===== src/rtl/lzc_norm_pipe_pkg.sv =====
// Shared definitions for the leading-zero counter and its normalizer pipeline (package lzc_pkg).
// The per-stage payload is sized for the widest supported word; narrower users keep the upper bits at zero.
package lzc_pkg;

  localparam int unsigned LZC_MAX_W = 64;
  localparam int unsigned LZC_MAX_C = 6;

  function automatic bit is_pow2(input int unsigned v);
    return (v != 0) && ((v & (v - 1)) == 0);
  endfunction

  function automatic int unsigned lzc_count_w(input int unsigned w);
    return (w < 2) ? 1 : $clog2(w);
  endfunction

  typedef struct packed {
    logic [LZC_MAX_W-1:0] data;
    logic [LZC_MAX_C-1:0] shift;
    logic                 zero;
    logic                 err;
  } lzc_payload_t;

endpackage


===== src/rtl/lzc_norm_pipe_stage.sv =====
// One barrel-shift level of the normalizer: shifts left by SHAMT when that bit of the shift amount is set.
// With LZC_NORM_PIPE_CHECK_EN the final (SHAMT == 1) stage also computes the count/data mismatch flag.
module lzc_norm_stage
  import lzc_pkg::*;
#(
  parameter int unsigned WIDTH = 16,
  parameter int unsigned SHAMT = 1
) (
  input  logic         clk,
  input  logic         rst_n,
  input  logic         valid_i,
  output logic         ready_o,
  input  lzc_payload_t pay_i,
  output logic         valid_o,
  input  logic         ready_i,
  output lzc_payload_t pay_o
);

  localparam int unsigned          SEL  = $clog2(SHAMT);
  localparam logic [LZC_MAX_W-1:0] MASK = {LZC_MAX_W{1'b1}} >> (LZC_MAX_W - WIDTH);

  logic         valid_q;
  lzc_payload_t pay_q;
  lzc_payload_t pay_d;

  // Loads when empty or when the next stage drains us in the same cycle.
  assign ready_o = !valid_q || ready_i;

  always_comb begin
    pay_d = pay_i;
    if (pay_i.shift[SEL]) begin
      pay_d.data = (pay_i.data << SHAMT) & MASK;
    end
`ifdef LZC_NORM_PIPE_CHECK_EN
    if (SHAMT == 1) begin
      pay_d.err = pay_i.zero ? (pay_d.data != '0) : ~pay_d.data[WIDTH-1];
    end
`endif
  end

  always_ff @(posedge clk or negedge rst_n) begin
    if (!rst_n) begin
      valid_q <= 1'b0;
      pay_q   <= '0;
    end else if (ready_o) begin
      valid_q <= valid_i;
      if (valid_i) begin
        pay_q <= pay_d;
      end
    end
  end

  assign valid_o = valid_q;
  assign pay_o   = pay_q;

endmodule


===== src/rtl/lzc_norm_pipe.sv =====
// Pipelined left-normalizer fed by the LZC's inverted count and non-zero flag; one shift level per stage.
// Optional macro LZC_NORM_PIPE_CHECK_EN drives out_err with a count/data mismatch check; otherwise out_err is 0.
module lzc_norm_pipe
  import lzc_pkg::*;
#(
  parameter  int unsigned WIDTH = 16,
  localparam int unsigned COUNT = lzc_count_w(WIDTH)
) (
  input  logic             clk,
  input  logic             rst_n,
  input  logic             in_valid,
  output logic             in_ready,
  input  logic [WIDTH-1:0] in_data,
  input  logic [COUNT-1:0] in_n_z,
  input  logic             in_n_v,
  output logic             out_valid,
  input  logic             out_ready,
  output logic [WIDTH-1:0] out_data,
  output logic [COUNT-1:0] out_shift,
  output logic             out_zero,
  output logic             out_err
);

  if (!is_pow2(WIDTH) || (WIDTH < 2) || (WIDTH > LZC_MAX_W)) begin : g_bad_width
    $error("lzc_norm_pipe: WIDTH must be a power of two in [2, %0d]", LZC_MAX_W);
  end

  logic [COUNT-1:0] s_amt;
  lzc_payload_t     pay_in;
  lzc_payload_t     pay_out;
  logic             unused_hi;

  assign s_amt = in_n_v ? ~in_n_z : '0;

  always_comb begin
    pay_in       = '0;
    pay_in.data  = LZC_MAX_W'(in_data);
    pay_in.shift = LZC_MAX_C'(s_amt);
    pay_in.zero  = ~in_n_v;
  end

  // Stage k handles shift bit COUNT-1-k, so the largest shift happens first.
  for (genvar k = 0; k < COUNT; k++) begin : g_stage
    logic         vin;
    logic         rdy;
    logic         vld;
    logic         rnxt;
    lzc_payload_t pin;
    lzc_payload_t pay;

    if (k == 0) begin : g_head
      assign vin = in_valid;
      assign pin = pay_in;
    end else begin : g_body
      assign vin = g_stage[k-1].vld;
      assign pin = g_stage[k-1].pay;
    end

    if (k == COUNT - 1) begin : g_tail
      assign rnxt = out_ready;
    end else begin : g_mid
      assign rnxt = g_stage[k+1].rdy;
    end

    lzc_norm_stage #(
      .WIDTH (WIDTH),
      .SHAMT (32'd1 << (COUNT - 1 - k))
    ) u_stage (
      .clk     (clk),
      .rst_n   (rst_n),
      .valid_i (vin),
      .ready_o (rdy),
      .pay_i   (pin),
      .valid_o (vld),
      .ready_i (rnxt),
      .pay_o   (pay)
    );
  end

  assign in_ready  = g_stage[0].rdy;
  assign out_valid = g_stage[COUNT-1].vld;
  assign pay_out   = g_stage[COUNT-1].pay;
  assign out_data  = pay_out.data[WIDTH-1:0];
  assign out_shift = pay_out.shift[COUNT-1:0];
  assign out_zero  = pay_out.zero;

`ifdef LZC_NORM_PIPE_CHECK_EN
  assign out_err   = pay_out.err;
  assign unused_hi = ^{pay_out.data >> WIDTH, pay_out.shift >> COUNT};
`else
  assign out_err   = 1'b0;
  assign unused_hi = ^{pay_out.data >> WIDTH, pay_out.shift >> COUNT, pay_out.err};
`endif

endmodule


===== config.mk =====
export PLATFORM = ihp-sg13g2
export DESIGN_NAME = lzc_norm_pipe
export DESIGN_NICKNAME = d
export VERILOG_FILES = /design/src/rtl/lzc_norm_pipe_pkg.sv /design/src/rtl/lzc_norm_pipe_stage.sv /design/src/rtl/lzc_norm_pipe.sv
export SDC_FILE = /design/constraint.sdc
export NUM_CORES = 1
export LEC_CHECK = 0
export BUFFER_PORTS_ARGS = -buffer_cell sg13g2_buf_4
export CAP_MARGIN = 20
export CELL_PAD_IN_SITES_DETAIL_PLACEMENT = 2
export CELL_PAD_IN_SITES_GLOBAL_PLACEMENT = 2
export CORE_ASPECT_RATIO = 0.7
export CORE_MARGIN = 25
export CORE_UTILIZATION = 46
export DETAILED_ROUTE_END_ITERATION = 7
export PLACE_DENSITY = 0.83
export SLEW_MARGIN = 15
export SYNTH_ARGS = -nofsm -noshare
export SYNTH_HDL_FRONTEND = slang
export SYNTH_HIERARCHICAL = 1
export SYNTH_SLANG_ARGS = --single-unit

===== constraint.sdc =====
create_clock -name clk -period 1.2 [get_ports clk]
set_clock_uncertainty 0.2 [all_clocks]
set_input_delay 0.06 -clock clk [delete_from_list [all_inputs] [get_ports clk]]
set_output_delay 0.06 -clock clk [all_outputs]
set_load 0.05 [all_outputs]

==> metrics, run 1 <==
cells after synthesis 287; min Tclk post-route 1.34 ns; family with the most delay on the worst path simple AND/OR/NAND/NOR gates; Synth-to-Final Area Change 22.0%; vias 2360; setup ws final -0.135 ns; Mapped Area 0.00794 mm^2; MaxCap Viol Count 0; Metal3 wire len 5.86 mm; Ports 49; max_slew headroom 91.9%; post-layout util 58.5%; Leakage 522 nW; RSZ-0062 raised after global routing true; Max clock buf depth 2; final period utilization 111%; CTS tree built; CTS H-tree lvls 4; initial antenna violation count 0; clock power share 26.5%; Max rail drop VDD 9480 uV; hold violation count in the final report 1; element type at the critical path end primary output; die area 0.0331 mm^2; Internal 8.87 mW; 1st-pass router iterations 4; Global Route Usage Sum 5.17%; Net Count, Synth 312; number of buffers created by CTS 17; max-slew violations 0; max-fanout violation count 1; floorplan core area 0.0166 mm^2; fmax 749 MHz; WP buf/inv 2; CTS Root Cell buf_8; Crit path required time 0.94 ns; first-pass GRT wire length 18.9 mm; Comb power frac 23.2%; via density per instance 5.76; Placed Cells 345; Synth Warn # 7; # clock sinks 88; status finished with violations; Post-layout nets 422; most frequent cells in the layout mux2_1, dfrbpq_1, buf_4; die height 160 um; Clock Pin Slew Worst Setup and Hold Paths 0.03 ns; Pwr Density 1170 mW/mm^2; port buffer count 47; # DRC 0; Mean Syn Cell Area 27.7 um^2; max incr delay on CP 0.19 ns; Tapcells 0; share of cells above drive strength 1 25.6%; wl on Metal2 6.49 mm; Final ANT Viol Nets 0; Critical Path AT 1.08 ns; post-DP HPWL 8.70 mm; post-placement worst setup slack -0.134 ns; violated checks hold timing, fanout limit, setup timing; P_sw 2.48 mW; Metal4 WL 31 um; Switching Fraction 21.8%; Hold WC Path Type input pin to register; Cell Rows 28; Layout Cells excl Fill 410; Crit path top cell by count nand2b_2; most common cell after layout, fill and taps aside mux2_1; Worst-Skew Late Latency 0.29 ns; number of global-route vias before repair 2678; final WL 12.4 mm; Crit-path slowest cell dfrbpq_2; Final Power 11.3 mW; CP Cell Sequence nand2b_2 > nand2b_2 > nand2b_2 > nand2b_2 > buf_8 > buf_16; Flop pwr share 50.3%; Startpoint Class register; Inserted Diodes 0; Min Hold Slack -0.0229 ns; largest net degree at the start of global routing 17; worst-margin pin slew 0.203 ns; Placer Congestion 0.503; total global routing overflow 0; Max Fanout on Critical Path 2; wire per inst 30.2 um; Initial Util 47.9%; die width 207 um; Crit Path Category register to primary output; cts hold-fix bufs 27; Iter 0 DRT Violations 119; # setup viols final 43
[repair_timing]
item | CTS | global route
pin swaps | 1 | 1
hold endpoints to repair | 36 | 1
gates resized for setup | 14 | 3
cloned | 0 | 0
setup buffers | 5 | 5
endpoints found under the setup margin | 27 | 61
[registers in the layout, indices dropped and copies added, names as in the netlist]
| name | count |
|---|---|
| g_stage.u_stage/pay_o | 84 |
| g_stage.u_stage/valid_o | 4 |
[through the flow]
step	instance area, um^2	setup TNS (ns)
floorplan	7940	-7.62
global route	9680	-6.34
global placement	8200	-1.87
detailed placement	8200	-2.32
CTS	9650	-3.56
finish	9680	-3.42
[worst min-delay path, stage by stage]
cell and delay, ns:
buf_4 0.06, nand2b_2 0.08, nand2b_2 0.08, buf_2 0.08, nand2b_1 0.06
[cell type report]
cell class,count,area [um^2]
Clock inverter,8,43.5
Tie cell,1,7.26
Multi-Input combinational cell,164,2740
Inverter,1,5.44
Clock buffer,24,800
Sequential cell,88,4310
Fill cell,838,6880
Timing Repair Buffer,124,1780
[worst paths after layout]
path                                         startpoint                      endpoint  slack, ns  cells past startpoint
max reg2reg                  g_stage[3].u_stage/valid_o  g_stage[0].u_stage/pay_o[15]      -0.12                      7
min reg2reg                g_stage[1].u_stage/pay_o[22]  g_stage[1].u_stage/pay_o[22]       0.12                      1
min                                           out_ready    g_stage[2].u_stage/valid_o      -0.02                      5
min in group asynchronous                         rst_n    g_stage[3].u_stage/valid_o       0.17                      2
max                          g_stage[3].u_stage/valid_o                      in_ready      -0.14                      6
max in group asynchronous                         rst_n  g_stage[0].u_stage/pay_o[19]       0.27                      4
[metal layers]
| layer | vias up | track usage [%] | part of all wire [%] |
|---|---|---|---|
| Metal3 | 8 | 9.01 | 47 |
| Metal4 | 0 | 0 | 0.25 |
| Metal5 | - | 0 | 0 |
| Metal1 | 1296 | - | - |
| Metal2 | 1056 | 11.9 | 52 |
[power by group through the flow]
stage	clock network (mW)	registers (mW)	logic, mW
finish	3.01	5.71	2.63
global route	3.18	5.84	2.82
CTS	3.06	5.74	2.65
detailed placement	0	5.76	2.52
global placement	0	5.73	2.48
floorplan	0	6.11	1.57
Power figures use the tool's default switching activity.
==> run 2, diff against run 1 <==
- CORE_MARGIN: 25 -> 30
- PLACE_DENSITY: 0.83 -> unset
- PLACE_DENSITY_LB_ADDON: unset -> 0.2
==> run 2 against run 1 <==
The run ends with fanout limit, setup timing unresolved. Design area up 0.28%. Die area increased by 11%. Sequential power about the same. Register-to-register slack hardly changed. Non-clock buffer count grew 7. Largest cell class unchanged. Highest routed layer unchanged.
==> metrics, run 2 (synthesis results as in run 1) <==
post-DP HPWL 8.99 mm; max-slew violations 0; first-pass GRT wire length 18.6 mm; element type at the critical path end primary output; Inserted Diodes 0; Critical Path AT 1.08 ns; Cell Rows 29; Max clock buf depth 2; via density per instance 5.58; wire per inst 28.7 um; # DRC 0; Crit-path slowest cell dfrbpq_2; most frequent cells in the layout mux2_1, dfrbpq_1, buf_4; Min Hold Slack 0.0671 ns; initial antenna violation count 0; setup TNS -3.26 ns; Placer Congestion 0.509; Internal 8.89 mW; port buffer count 47; violated checks fanout limit, setup timing; worst-margin pin slew 0.215 ns; Initial Util 46.3%; Switching Fraction 21.6%; max reg flops 84; CTS Root Cell buf_8; Final ANT Viol Nets 0; design area 0.00971 mm^2; die width 217 um; most common cell after layout, fill and taps aside mux2_1; wl on Metal2 6.14 mm; fmax 746 MHz; Final Power 11.3 mW; final WL 12.0 mm; flop-to-flop setup slack -0.12 ns; Max rail drop VDD 8190 uV; largest net degree at the start of global routing 17; max_slew headroom 91.4%; Clock Pin Slew Worst Setup and Hold Paths 0.03 ns; Comb power frac 23.2%; final period utilization 112%; Flop pwr share 50.3%; Placed Area 0.00826 mm^2; MaxCap Viol Count 0; Post-layout nets 429; total global routing overflow 0; min Tclk post-route 1.34 ns; # clock sinks 88; die height 170 um; max-fanout violation count 1; Metal4 WL 37 um; Hold WC Path Type input pin to register; floorplan core area 0.0172 mm^2; number of buffers created by CTS 17; die area 0.0369 mm^2; max incr delay on CP 0.19 ns; Pwr Density 1170 mW/mm^2; Iter 0 DRT Violations 83; post-layout util 56.6%; vias 2326; hold violation count in the final report 0; share of cells above drive strength 1 24.7%; Tapcells 0; Crit path required time 0.94 ns; Leakage 555 nW; Worst-Skew Late Latency 0.29 ns; family with the most delay on the worst path simple AND/OR/NAND/NOR gates; WP buf/inv 2; Global Route Usage Sum 4.56%; Max Fanout on Critical Path 2; Crit Path Category register to primary output; setup ws final -0.140 ns; Ports 49; Synth-to-Final Area Change 22.3%; clock power share 26.5%; CTS tree built; status finished with violations; P_sw 2.44 mW; Crit path top cell by count nand2b_2; CP Cell Sequence nand2b_2 > nand2b_2 > nand2b_2 > nand2b_2 > buf_8 > buf_16; # setup viols final 43; Startpoint Class register; Metal3 wire len 5.80 mm; RSZ-0062 raised after global routing true; number of global-route vias before repair 2682; CTS H-tree lvls 4; 1st-pass router iterations 4
-- run 2: changes by cell type in the layout (fill, tap and decap cells not counted) --
cell   before  now
buf_4      47   46
buf_8      15   14
buf_1      29   38
-- run 2: layout make-up --
cell class	count	area, um^2
Sequential cell	88	4310
Clock buffer	24	800
Tie cell	1	7.26
Timing Repair Buffer	131	1800
Clock inverter	8	43.5
Inverter	1	5.44
Multi-Input combinational cell	164	2740
Fill cell	896	7440
-- run 2: routing by layer --
metal	up-vias	GRT usage (%)	share of wire [%]
Metal5	-	0	0
Metal4	0	0	0.31
Metal3	6	7.87	48
Metal2	1016	10.7	51
Metal1	1304	-	-
-- run 2: stage by stage --
step	setup slack (ns)	instances
after floorplan	-0.318	287
after global placement	-0.0363	352
after detailed placement	-0.0722	352
after CTS	-0.151	415
after global routing	-0.223	417
final	-0.140	417
-- run 2: final timing paths --
kind,start,endpoint,cells after the start
setup reg to reg,g_stage[3].u_stage/valid_o,g_stage[0].u_stage/pay_o[17],7
setup / recovery,g_stage[3].u_stage/valid_o,in_ready,6
min in group asynchronous,rst_n,g_stage[0].u_stage/pay_o[20],3
hold reg to reg,g_stage[2].u_stage/pay_o[5],g_stage[3].u_stage/pay_o[5],1
hold / removal,out_ready,g_stage[3].u_stage/pay_o[2],5
max in group asynchronous,rst_n,g_stage[0].u_stage/pay_o[21],4
-- run 2: worst register-to-register path, stage delays in order (launching register included) --
cell	delay (ns)
dfrbpq_2	0.19
nand2b_2	0.05
nand2b_2	0.12
nand2b_2	0.11
nand2b_2	0.14
nand2_2	0.12
buf_8	0.12
mux2_1	0.15
-- run 2: power by group through the flow --
stage          registers, mW  logic [mW]  clock network, mW
4_1_cts                 5.75        2.65               3.06
5_1_grt                 5.84        2.80               3.18
6_report                5.70        2.62               3.00
3_5_place_dp            5.77        2.55                  0
3_3_place_gp            5.75        2.52                  0
2_1_floorplan           6.11        1.57                  0
-- run 2: what timing repair did --
item                       CTS  global route
setup endpoints to repair   54            61
setup buffers                5             4
hold endpoints to repair    50             0
hold buffers                27             0
gates resized for setup      9             6
pin swaps                    0             1
